--- config.mk ---
export PLATFORM = asap7
export DESIGN_NAME = rect_fill
export DESIGN_NICKNAME = d
export VERILOG_FILES = /design/src/rtl/vga_pkg.sv /design/src/rtl/raster_counter.sv /design/src/rtl/rect_fill.sv
export SDC_FILE = /design/constraint.sdc
export NUM_CORES = 1
export LEC_CHECK = 0
export BUFFER_PORTS_ARGS = -buffer_cell BUFx2_ASAP7_75t_R
export CAP_MARGIN = 20
export CORE_UTILIZATION = 45
export CORNER = BC
export DETAILED_ROUTE_END_ITERATION = 8
export GPL_TIMING_DRIVEN = 0
export PLACE_DENSITY = 0.69
export SLEW_MARGIN = 20
export SYNTH_ARGS = -nofsm -noshare
export SYNTH_HDL_FRONTEND = slang
export SYNTH_SLANG_ARGS = --single-unit
--- constraint.sdc ---
# times in ps, capacitances in fF
create_clock -name clk -period 279 [get_ports clk]
set_clock_uncertainty 10 [all_clocks]
set_input_delay 27.9 -clock clk [delete_from_list [all_inputs] [get_ports clk]]
set_output_delay 27.9 -clock clk [all_outputs]
set_load 1 [all_outputs]
--- src/rtl/vga_pkg.sv ---
// Shared screen geometry defaults and the fill state encoding.
package vga_pkg;
    localparam int DEF_SCREEN_W = 640;
    localparam int DEF_SCREEN_H = 480;
    localparam int DEF_COORD_W  = 11;

    typedef enum logic [1:0] {
        IDLE = 2'd0,
        RUN  = 2'd1,
        DONE = 2'd2
    } state_t;
endpackage

--- src/rtl/raster_counter.sv ---
// x/y raster scan over an inclusive rectangle; x wraps to xl at xr and bumps y.
module raster_counter
    import vga_pkg::*;
#(
    parameter int COORD_W = DEF_COORD_W
) (
    input  logic               clk,
    input  logic               reset_n,
    input  logic               load,
    input  logic               advance,
    input  logic [COORD_W-1:0] xl,
    input  logic [COORD_W-1:0] xr,
    input  logic [COORD_W-1:0] yt,
    input  logic [COORD_W-1:0] yb,
    output logic [COORD_W-1:0] x,
    output logic [COORD_W-1:0] y,
    output logic               last
);
    logic [COORD_W-1:0] r_x;
    logic [COORD_W-1:0] r_y;
    logic               w_xend;

    assign w_xend = (r_x == xr);
    assign last   = w_xend && (r_y == yb);
    assign x      = r_x;
    assign y      = r_y;

    always_ff @(posedge clk or negedge reset_n) begin
        if (!reset_n) begin
            r_x <= '0;
            r_y <= '0;
        end else if (load) begin
            r_x <= xl;
            r_y <= yt;
        end else if (advance) begin
            if (w_xend) begin
                r_x <= xl;
                r_y <= r_y + 1'b1;
            end else begin
                r_x <= r_x + 1'b1;
            end
        end
    end
endmodule

--- src/rtl/rect_fill.sv ---
// Rectangle fill engine: orders and clips corners, then streams one pixel
// per ready handshake in raster order.
module rect_fill
    import vga_pkg::*;
#(
    parameter int SCREEN_W = DEF_SCREEN_W,
    parameter int SCREEN_H = DEF_SCREEN_H,
    parameter int COORD_W  = DEF_COORD_W,
    parameter int COLOR_W  = 1
) (
    input  logic               clk,
    input  logic               reset_n,
    input  logic               start,
    input  logic               abort,
    input  logic [COORD_W-1:0] x0,
    input  logic [COORD_W-1:0] y0,
    input  logic [COORD_W-1:0] x1,
    input  logic [COORD_W-1:0] y1,
    input  logic [COLOR_W-1:0] color_in,
    input  logic               ready,
    output logic [COORD_W-1:0] x,
    output logic [COORD_W-1:0] y,
    output logic [COLOR_W-1:0] pixel_color,
    output logic               pixel_write,
    output logic               busy,
    output logic               done
);
    localparam logic [COORD_W-1:0] XMAX = COORD_W'(SCREEN_W - 1);
    localparam logic [COORD_W-1:0] YMAX = COORD_W'(SCREEN_H - 1);

    state_t             r_state;
    state_t             w_next;
    logic [COORD_W-1:0] r_xl, r_xr, r_yt, r_yb;
    logic [COLOR_W-1:0] r_color;
    logic [COORD_W-1:0] w_xl, w_xr_raw, w_xr, w_yt, w_yb_raw, w_yb;
    logic               w_empty, w_load, w_adv, w_last;

    assign w_xl     = (x0 < x1) ? x0 : x1;
    assign w_xr_raw = (x0 < x1) ? x1 : x0;
    assign w_yt     = (y0 < y1) ? y0 : y1;
    assign w_yb_raw = (y0 < y1) ? y1 : y0;
    assign w_xr     = (w_xr_raw > XMAX) ? XMAX : w_xr_raw;
    assign w_yb     = (w_yb_raw > YMAX) ? YMAX : w_yb_raw;
    assign w_empty  = (w_xl > XMAX) || (w_yt > YMAX);

    always_ff @(posedge clk or negedge reset_n) begin
        if (!reset_n) begin
            r_state <= IDLE;
            r_xl    <= '0;
            r_xr    <= '0;
            r_yt    <= '0;
            r_yb    <= '0;
            r_color <= '0;
        end else begin
            r_state <= w_next;
            if (r_state == IDLE && start) begin
                r_xl    <= w_xl;
                r_xr    <= w_xr;
                r_yt    <= w_yt;
                r_yb    <= w_yb;
                r_color <= color_in;
            end
        end
    end

    // Abort wins over the scan; the final consume never advances so x/y stay on the last pixel.
    always_comb begin
        w_next = r_state;
        w_load = 1'b0;
        w_adv  = 1'b0;
        case (r_state)
            IDLE: begin
                if (start) begin
                    w_load = !w_empty;
                    w_next = w_empty ? DONE : RUN;
                end
            end
            RUN: begin
                if (abort)                w_next = DONE;
                else if (ready && w_last) w_next = DONE;
                else                      w_adv  = ready;
            end
            DONE:    w_next = IDLE;
            default: w_next = IDLE;
        endcase
    end

    // The counter loads straight from the ordered corners so the first pixel appears one cycle after start.
    raster_counter #(.COORD_W(COORD_W)) u_scan (
        .clk     (clk),
        .reset_n (reset_n),
        .load    (w_load),
        .advance (w_adv),
        .xl      (w_load ? w_xl : r_xl),
        .xr      (r_xr),
        .yt      (w_load ? w_yt : r_yt),
        .yb      (r_yb),
        .x       (x),
        .y       (y),
        .last    (w_last)
    );

    assign pixel_color = r_color;
    assign pixel_write = (r_state == RUN);
    assign busy        = (r_state == RUN);
    assign done        = (r_state == DONE);
endmodule

==> run metrics, run 1 <==
initial core utilization=0.455; DRT iter0 DRCs=150; register area=roughly 21 µm²; Slew HR=0.435; Critical Path AT=just under 300 ps; GR Util All Layers=0.0944; Crit-path slowest cell=DFFASRHQNx1; number of global-route vias before repair=a little under 5k; largest net degree at the start of global routing=56; Slew Limit Fails=0; Worst Setup SP=u_scan.x[0]; grt ovf=0; M3 WL post-DR=slightly below 700 µm; Tcrit/Tclk final=0.978; status=finished, violations left; top-area cell type share of the netlist area=0.323; Placed Instances=roughly 700; post-synthesis adder-cell area fraction=0.00814; hold_ws=-0.277 ps; xor-xnor portion of the synthesized cell area=0.0895; synth cell count leaders=67 x INVx1, 58 x AO21x1, 55 x DFFASRHQNx1; total core area=around 140 µm²; CP required=303 ps; max_cap viols=0; sequential area share after synthesis=0.323; Reg2Reg Depth=9; main combinational cell family by area after synthesis=compound AO/OA/AOI/OAI gates; flops & latches, synth=between 50 and 60; first-pass GRT wire length=2380 µm; cell breakdown of the critical path=BUFx3 > XNOR2x2 > AND4x1 > AND3x4 > AOI211x1 > NAND2x2 > OR4x1 > XNOR2x2 > AND2x2; CP dominant cell by count=XNOR2x2; Mapped Area=between 60 and 70 µm²; largest area contributor in the netlist=DFFASRHQNx1; mean area per synthesized cell=approximately 0.13 µm²; Max Root-Sink Buffers=2; Unique masters post-synth=37; Critical Path Sink=u_scan.y[10]; reg-to-reg setup timing slack=6 ps; drt wl/cell=roughly 2 µm; WS Path Type=reg2reg; top_reg_cell synth=DFFASRHQNx1; TritonCTS clock tree=built; Vias/cell=slightly above 7; Die X=between 10 and 15 µm; setup TNS=0 ps; drt pass-1 iters=4; final setup violation count=0; number of buffers created by CTS=5; P&R area growth vs syn=19.8%; DR vias=5308; final non-filler cell total=744; PwrDens=between 15000 and 20000 nW/µm²; Clk Latency, worst-skew pair=roughly 45 ps; Yosys warnings=1; I/O pin cnt=76; ys async rst share=1.00; post-synthesis cell count=about 500; Leakage=42.9 nW; Worst setup EP type=register; n_diodes=0; Hold Crit Class=in2reg; DRC violations left=0; Compound-Gate Fraction of Synth Area=0.289; multi-input logic area=39.2 µm²; post-layout minimum cycle time=around 270 ps; dominant cell by count in the synthesized netlist=INVx1; final net count=between 700 and 800; FF-to-FF Start=u_scan.x[0]; failing checks=hold timing; DP Wirelength=about 1200 µm; Final Hold Viols=1; M2 wire length=around 580 µm; fraction of layout cells with a size suffix above 1=0.370; uppermost layer routed=M5; # fillers=~800; Worst Tran Pin Value=about 180 ps; placement row count=44; CTS H-tree depth=2; max incr delay on CP=between 40 and 50 ps; routability-driven placement congestion ratio=~0.57; Peak VDD IR=roughly 4 mV; M4 Routed Length=between 150 and 200 µm; FF-to-FF End=u_scan.y[10]; total wire length=about 1500 µm; Setup crit start kind=register; fmax=~3.7 GHz; IO buf count=between 70 and 80; Simple-Gate Fraction of Synth Area=0.219; clock root buffer=BUFx4; clk slew on worst S/H paths=about 22 ps; Clock Sinks=55; antenna viol nets, final=0; crit-path max FO=8; die area=between 150 and 200 µm²; Area contributors post-synth=DFFASRHQNx1 32%, XNOR2x2 8.0%, AO21x1 7.9%; chip height=14.0 µm
how the worst min path moves through the flow:
stage	startpoint	to	cells past startpoint
2_1_floorplan	reset_n	pixel_color	0
3_3_place_gp	r_yb[0]	r_yb[0]	1
3_5_place_dp	r_yb[0]	r_yb[0]	1
4_1_cts	x1[10]	r_xl[10]	3
5_1_grt	x0[5]	r_xr[5]	4
6_report	x1[10]	r_xl[10]	3
layout by cell type (no fill, tap or decap), types with 9 or more instances in the layout:
master        n
AOI22x1      16
BUFx3        17
INVx1        67
AO221x1       9
OA21x2       36
NAND2x1      30
XNOR2x2      32
TIEHIx1      55
AND3x1       47
AO21x1       58
OR3x1        17
OA211x2       9
AND2x2       23
BUFx2        96
NOR2x1       12
DFFASRHQNx1  55
AND4x1        9
routing by layer:
metal / vias to the layer above / global-route usage
M7: - / 0
M6: 0 / 0
M5: 0 / 0.0250
M4: 53 / 0.0214
M3: 348 / 0.182
M2: 2891 / 0.231
M1: 2016 / -
final cells by class:
type	instances	area share
multi-input combinational	359	0.507
sequential	55	0.270
timing repair buffer	91	0.0884
inverter	68	0.0387
tap	88	0.0332
tie	55	0.0311
buffer	20	0.0196
clock buffer	8	0.0115
state kept, by name (all words and copies together), names as in the netlist:
name / cells
pixel_color: 1
u_scan.y: 11
u_scan.x: 11
r_state: 2
r_xl: 11
r_xr: 10
r_yb: 9
timing repair:
item / in CTS / in global routing
pin swaps: 2 / 5
gates resized for setup: 1 / 0
hold buffers: 2 / 1
setup buffers: 9 / 4
setup endpoints to repair: 11 / 10
endpoints found under the hold margin: 2 / 1
logic make-up (layout without fill, tap and decap cells):
| logic type | after synthesis | in the layout |
|---|---|---|
| xor+xnor | 36 | 36 |
| simple gates | 156 | 156 |
| compound gates | 163 | 163 |
| fa+ha+maj | 4 | 4 |
| flops | 55 | 55 |
| other cells | 1 | 55 |
| buf+inv | 88 | 187 |
metrics by stage:
| stage | utilization | cell area (µm²) | hold slack (ps) | total power, W | worst slack, ps |
|---|---|---|---|---|---|
| 2_1_floorplan | - | 66.8 | 0.997 | 0.00104 | 8.86 |
| 3_3_place_gp | 0.528 | 74.9 | 29.5 | 0.00119 | -17.1 |
| 3_5_place_dp | 0.528 | 74.9 | 29.8 | 0.00120 | -18.4 |
| 4_1_cts | 0.542 | 76.8 | 0.368 | 0.00139 | 0.820 |
| 5_1_grt | 0.545 | 77.2 | 0.405 | 0.00144 | -0.0722 |
| 6_report | 0.545 | 77.2 | -0.277 | 0.00140 | 6.21 |
power breakdown:
group          internal [W]  total (W)  switching [W]
Combinational      0.000420   0.000732       0.000312
Clock             0.0000767   0.000170      0.0000934
Sequential         0.000397   0.000493      0.0000963
Total              0.000894    0.00140       0.000501
critical path: cells and delay by family, from the launching register on:
kind	cells	cell delay, ps
simple gates	5	113
xor+xnor	2	43
flops	1	41
compound gates	1	32
buf+inv	1	19
Power figures use the tool's default switching activity.
==> run 2: changes to the inputs <==
--- a/config.mk
+++ b/config.mk
@@ -9,6 +9,7 @@
 export CAP_MARGIN = 20
 export CORE_UTILIZATION = 45
 export CORNER = BC
+export CTS_BUF_LIST = BUFx16f_ASAP7_75t_R
 export DETAILED_ROUTE_END_ITERATION = 8
 export GPL_TIMING_DRIVEN = 0
 export PLACE_DENSITY = 0.69
==> run metrics, run 2 (synthesis results as in run 1) <==
status=finished clean; crit-path max FO=10 (+2); fraction of layout cells with a size suffix above 1=0.364 (-0.00596); drt wl/cell=2.02 µm (+1.2%); initial core utilization=0.455 (unchanged); Final Util=0.549 (+0.00453); total core area=142 µm² (unchanged); FF-to-FF End=u_scan.y[10]; total wire length=1500 µm (+0.81%); setup TNS=0 ps (unchanged); Critical Path AT=276 ps (-20 ps); Setup crit start kind=input pin; placed inst area=74.9 µm² (unchanged); WS Path Type=in2reg; Crit-path slowest cell=OR5x1; IO buf count=75 (unchanged); Slew Limit Fails=0 (unchanged); PwrDens=19200 nW/µm² (+6.5%); Leakage=43.8 nW (+2.1%); Clk Latency, worst-skew pair=34 ps (-11 ps); GR Util All Layers=0.0947 (+0.000355); number of buffers created by CTS=5 (unchanged); unrepaired setup endpoints after global routing=no; largest net degree at the start of global routing=56 (unchanged); first-pass GRT wire length=2380 µm (+0.34%); I/O pin cnt=76 (unchanged); die area=195 µm² (unchanged); hold_sp=color_in; Clock Sinks=55 (unchanged); Worst Tran Pin Value=182 ps (+0.720 ps); final setup violation count=0 (unchanged); DP Wirelength=1210 µm (unchanged); Tcrit/Tclk final=0.966 (-0.0116); clk slew on worst S/H paths=10 ps (-12 ps); routability-driven placement congestion ratio=0.568 (unchanged); antenna viol nets, final=0 (unchanged); fmax=3.71 GHz (+1.2%); CP required=286 ps (-17 ps); drt pass-1 iters=4 (unchanged); number of global-route vias before repair=4898 (+0.12%); Slew HR=0.432 (-0.00225); Hold Crit Depth=3 (unchanged); n_diodes=0 (unchanged); commonest non-fill, non-tap cell in the layout=BUFx2; Die X=14.0 µm (unchanged); chip height=14.0 µm (unchanged); Vias/cell=7.14 (about the same); Worst setup EP type=register; most frequent cells in the layout=91 x BUFx2, 69 x INVx1, 58 x AO21x1, 55 x DFFASRHQNx1, 55 x TIEHIx1; DRC violations left=0 (unchanged); DR vias=5291 (-0.32%); Peak VDD IR=5.15 mV (+31%); Endpoint, Worst Hold=pixel_color; final net count=702 (-0.43%); clock root buffer=BUFx16f; P&R area growth vs syn=20.8%; DRT iter0 DRCs=109 (-27%); TritonCTS clock tree=built; CTS H-tree depth=2 (unchanged); reg-to-reg setup timing slack=9 ps (+3 ps); Final Hold Viols=0 (-1); placement row count=44 (unchanged); Max Root-Sink Buffers=2 (unchanged); max incr delay on CP=32 ps (-9 ps); fin area=77.9 µm² (+0.83%); Reg2Reg Depth=8 (-1); post-layout minimum cycle time=270 ps (-3.25 ps); cell breakdown of the critical path=BUFx2 > INVx1 > AO22x1 > OR5x1 > OA211x2 > NAND2x2 > AOI211x1 > NAND2x1 > BUFx3 > OA21x2; Hold Crit Class=in2reg; FF-to-FF Start=u_scan.x[5]; grt ovf=0 (unchanged); max_cap viols=0 (unchanged)
run 2: changes by cell type in the layout (fill, tap and decap cells not counted):
cell     delta
BUFx2       -5
BUFx12      -1
BUFx4       -5
INVx2       +1
INVx1       +2
BUFx16f     +5
run 2: timing repair:
| action | CTS | global route |
|---|---|---|
| setup buffers | 8 | 5 |
| hold buffers | 0 | 0 |
| gates resized for setup | 1 | 0 |
| pin swaps | 2 | 5 |
| setup endpoints to repair | 11 | 8 |
run 2: area by class of cell:
cell class / instances / area (µm²)
tie cells: 55 / 2.41
fillers: 784 / 63.9
flip-flops and latches: 55 / 20.8
clock buffers: 5 / 1.60
plain buffers: 20 / 1.52
multi-input cells: 359 / 39.2
clock inverters: 3 / 0.146
repair buffers: 88 / 6.60
inverters: 68 / 2.99
well taps: 88 / 2.57
run 2: worst max-delay path, delay by kind of cell:
family,cells,cell delay [ps]
AO/OA/AOI/OAI,4,103
buffers and inverters,3,55
AND/OR/NAND/NOR,3,85
run 2: stage by stage:
step	std cells	hold WS, ps	setup slack (ps)	power (W)
3_5_place_dp	720	29.8	-18.4	0.00120
3_3_place_gp	720	29.5	-17.1	0.00119
6_report	741	8.78	9.46	0.00150
4_1_cts	736	8.80	1.41	0.00150
5_1_grt	741	8.02	1.35	0.00155
2_1_floorplan	557	0.997	8.86	0.00104
run 2: how the worst max path moves through the flow:
stage                 from     endpoint  slack, ps  cells after the start
3_5_place_dp         x0[8]  u_scan.x[0]        -18                     10
5_1_grt              x0[8]  u_scan.x[0]          1                     10
3_3_place_gp         x0[8]  u_scan.y[0]        -17                     10
4_1_cts        u_scan.x[0]  u_scan.y[8]          1                      9
2_1_floorplan  u_scan.x[1]  u_scan.y[8]          9                      8
6_report             x0[8]  u_scan.x[0]          9                     10
run 2: layer usage:
layer  global-route usage  up-vias  wire (µm)
M7                      0        -          0
M5                 0.0250        0         50
M2                  0.230     2886        584
M6                      0        0          0
M3                  0.184      343        701
M4                 0.0227       52        162
M1                      -     2010          -
run 2: power by group:
part	switching, W	internal (W)
Sequential	0.0000985	0.000401
Clock	0.000111	0.000166
Combinational	0.000309	0.000414
Total	0.000518	0.000980
==> run 3: changes to the inputs <==
--- a/config.mk
+++ b/config.mk
@@ -7,12 +7,14 @@
 export LEC_CHECK = 0
 export BUFFER_PORTS_ARGS = -buffer_cell BUFx2_ASAP7_75t_R
 export CAP_MARGIN = 20
-export CORE_UTILIZATION = 45
+export CELL_PAD_IN_SITES_DETAIL_PLACEMENT = 1
+export CELL_PAD_IN_SITES_GLOBAL_PLACEMENT = 1
+export CORE_UTILIZATION = 41
 export CORNER = BC
 export CTS_BUF_LIST = BUFx16f_ASAP7_75t_R
 export DETAILED_ROUTE_END_ITERATION = 8
 export GPL_TIMING_DRIVEN = 0
-export PLACE_DENSITY = 0.69
+export PLACE_DENSITY_LB_ADDON = 0.1
 export SLEW_MARGIN = 20
 export SYNTH_ARGS = -nofsm -noshare
 export SYNTH_HDL_FRONTEND = slang
==> run metrics, run 3 (synthesis results as in run 1) <==
drt pass-1 iters=4 (unchanged); number of buffers created by CTS=5 (unchanged); Worst Tran Pin Value=195 ps (+13.7 ps); fmax=3.66 GHz (-1.5%); clk slew on worst S/H paths=10 ps (about the same); hold_ws=9.20 ps (+0.418 ps); crit-path max FO=8 (-2); drt wl/cell=2.26 µm (+12%); WS Path Type=reg2reg; Crit-path slowest cell=DFFASRHQNx1; CP required=289 ps (+3 ps); Setup crit start kind=register; DRC violations left=0 (unchanged); M4 Routed Length=126 µm (-22%); total core area=155 µm² (+9.3%); setup TNS=0 ps (unchanged); total wire length=1690 µm (+12%); DP Wirelength=1350 µm (+11%); Final Hold Viols=0 (unchanged); M2 wire length=723 µm (+24%); Critical Path AT=283 ps (+7 ps); Peak VDD IR=6.05 mV (+17%); FF-to-FF Start=u_scan.x[0]; Slew Limit Fails=0 (unchanged); Clk Latency, worst-skew pair=33 ps (about the same); largest net degree at the start of global routing=56 (unchanged); final net count=702 (unchanged); GR Util All Layers=0.0973 (+0.00257); commonest non-fill, non-tap cell in the layout=BUFx2; initial core utilization=0.416 (-0.0386); post-layout minimum cycle time=274 ps (+4.01 ps); IO buf count=75 (unchanged); FF-to-FF End=u_scan.y[10]; final setup violation count=0 (unchanged); Slew HR=0.389 (-0.0430); die area=211 µm² (+8.3%); Hold Crit Class=in2reg; antenna viol nets, final=0 (unchanged); M3 WL post-DR=797 µm (+14%); Worst setup EP type=register; grt ovf=0 (unchanged); routability-driven placement congestion ratio=0.554 (-2.4%); number of global-route vias before repair=5049 (+3.1%); Max Root-Sink Buffers=2 (unchanged); cell breakdown of the critical path=BUFx3 > XNOR2x2 > AND4x1 > AND3x4 > AOI211x1 > NAND2x2 > OR4x1 > XNOR2x2 > AND2x2; first-pass GRT wire length=2620 µm (+9.8%); Reg2Reg Depth=9 (+1); Tcrit/Tclk final=0.980 (+0.0144); Hold Buf Count CTS=0 (unchanged); Die X=14.5 µm (+4.1%); Vias/cell=7.05 (-1.2%); Final Util=0.504 (-0.0451); PwrDens=19400 nW/µm² (+0.92%); status=finished clean; chip height=14.5 µm (+4.1%); # fillers=1153 (+47%); Hold Crit Depth=3 (unchanged); placement row count=46 (+4.5%); hold_sp=color_in; most frequent cells in the layout=91 x BUFx2, 67 x INVx1, 58 x AO21x1, 55 x DFFASRHQNx1, 55 x TIEHIx1; CP dominant cell by count=XNOR2x2; setup slack after layout=5.44 ps (-4.01 ps); DRT iter0 DRCs=114 (+4.6%); max_cap viols=0 (unchanged); max incr delay on CP=38 ps (+6 ps); TritonCTS clock tree=built; P&R area growth vs syn=21.1%; Clock Sinks=55 (unchanged); Setup WS pre-CTS=-24.2 ps (-5.81 ps); n_diodes=0 (unchanged); I/O pin cnt=76 (unchanged); clock root buffer=BUFx16f; CTS H-tree depth=2 (unchanged); DR vias=5254 (-0.70%); Endpoint, Worst Hold=pixel_color; uppermost layer routed=M5; Leakage=44.1 nW (+0.49%); fraction of layout cells with a size suffix above 1=0.368 (+0.00306); reg-to-reg setup timing slack=5 ps (-4 ps)
[run 3: cell types whose count changed in the layout (fill, tap and decap cells not counted)]
cell	before	now
BUFx3	17	16
BUFx6f	0	1
INVx1	69	67
INVx2	2	3
INVx4	0	1
[run 3: how the worst max path moves through the flow]
| stage | startpoint | to |
|---|---|---|
| floorplan | u_scan.x[1] | u_scan.y[8] |
| global placement | x0[8] | u_scan.x[0] |
| detailed placement | x0[8] | u_scan.y[0] |
| CTS | u_scan.x[5] | u_scan.y[10] |
| global route | u_scan.x[0] | u_scan.y[10] |
| finish | u_scan.x[0] | u_scan.y[10] |
[run 3: area by class of cell]
cell class,instances,area (µm²),share of cell area
flip-flops and latches,55,20.8,0.267
well taps,92,2.68,0.0343
clock buffers,5,1.60,0.0205
multi-input cells,359,39.2,0.502
clock inverters,3,0.204,0.00261
repair buffers,88,6.60,0.0846
plain buffers,20,1.57,0.0202
inverters,68,2.99,0.0383
tie cells,55,2.41,0.0308
[run 3: what timing repair did]
action | CTS | global route
endpoints found under the setup margin | 11 | 8
gates resized for setup | 1 | 2
pin swaps | 5 | 7
setup buffers | 8 | 5
[run 3: power breakdown]
part,leakage (nW),internal [W],total (W),switching (W)
combinational,35.8,0.000416,0.000732,0.000316
sequential,6.52,0.000401,0.000501,0.000100
clock,1.76,0.000168,0.000284,0.000116
[run 3: layer usage]
metal	up-vias	GRT usage
M3	253	0.190
M2	2955	0.243
M4	36	0.0203
M1	2010	-
M5	0	0.0192
M6	0	0
M7	-	0
[run 3: metrics by stage]
| step | instance area, µm² | total power [W] | std cells |
|---|---|---|---|
| 2_1_floorplan | 66.8 | 0.00104 | 557 |
| 6_report | 78.1 | 0.00152 | 745 |
| 4_1_cts | 77.6 | 0.00152 | 740 |
| 3_3_place_gp | 75.0 | 0.00120 | 724 |
| 5_1_grt | 78.1 | 0.00157 | 745 |
| 3_5_place_dp | 75.0 | 0.00121 | 724 |
[run 3: worst max-delay path, delay by kind of cell (launching register included)]
| kind | cells | cell delay, ps |
|---|---|---|
| and+or+nand+nor | 5 | 113 |
| xor gates and xnor gates | 2 | 44 |
| DFF | 1 | 38 |
| AOI/OAI and AO/OA | 1 | 32 |
| buffers and inverters | 1 | 19 |
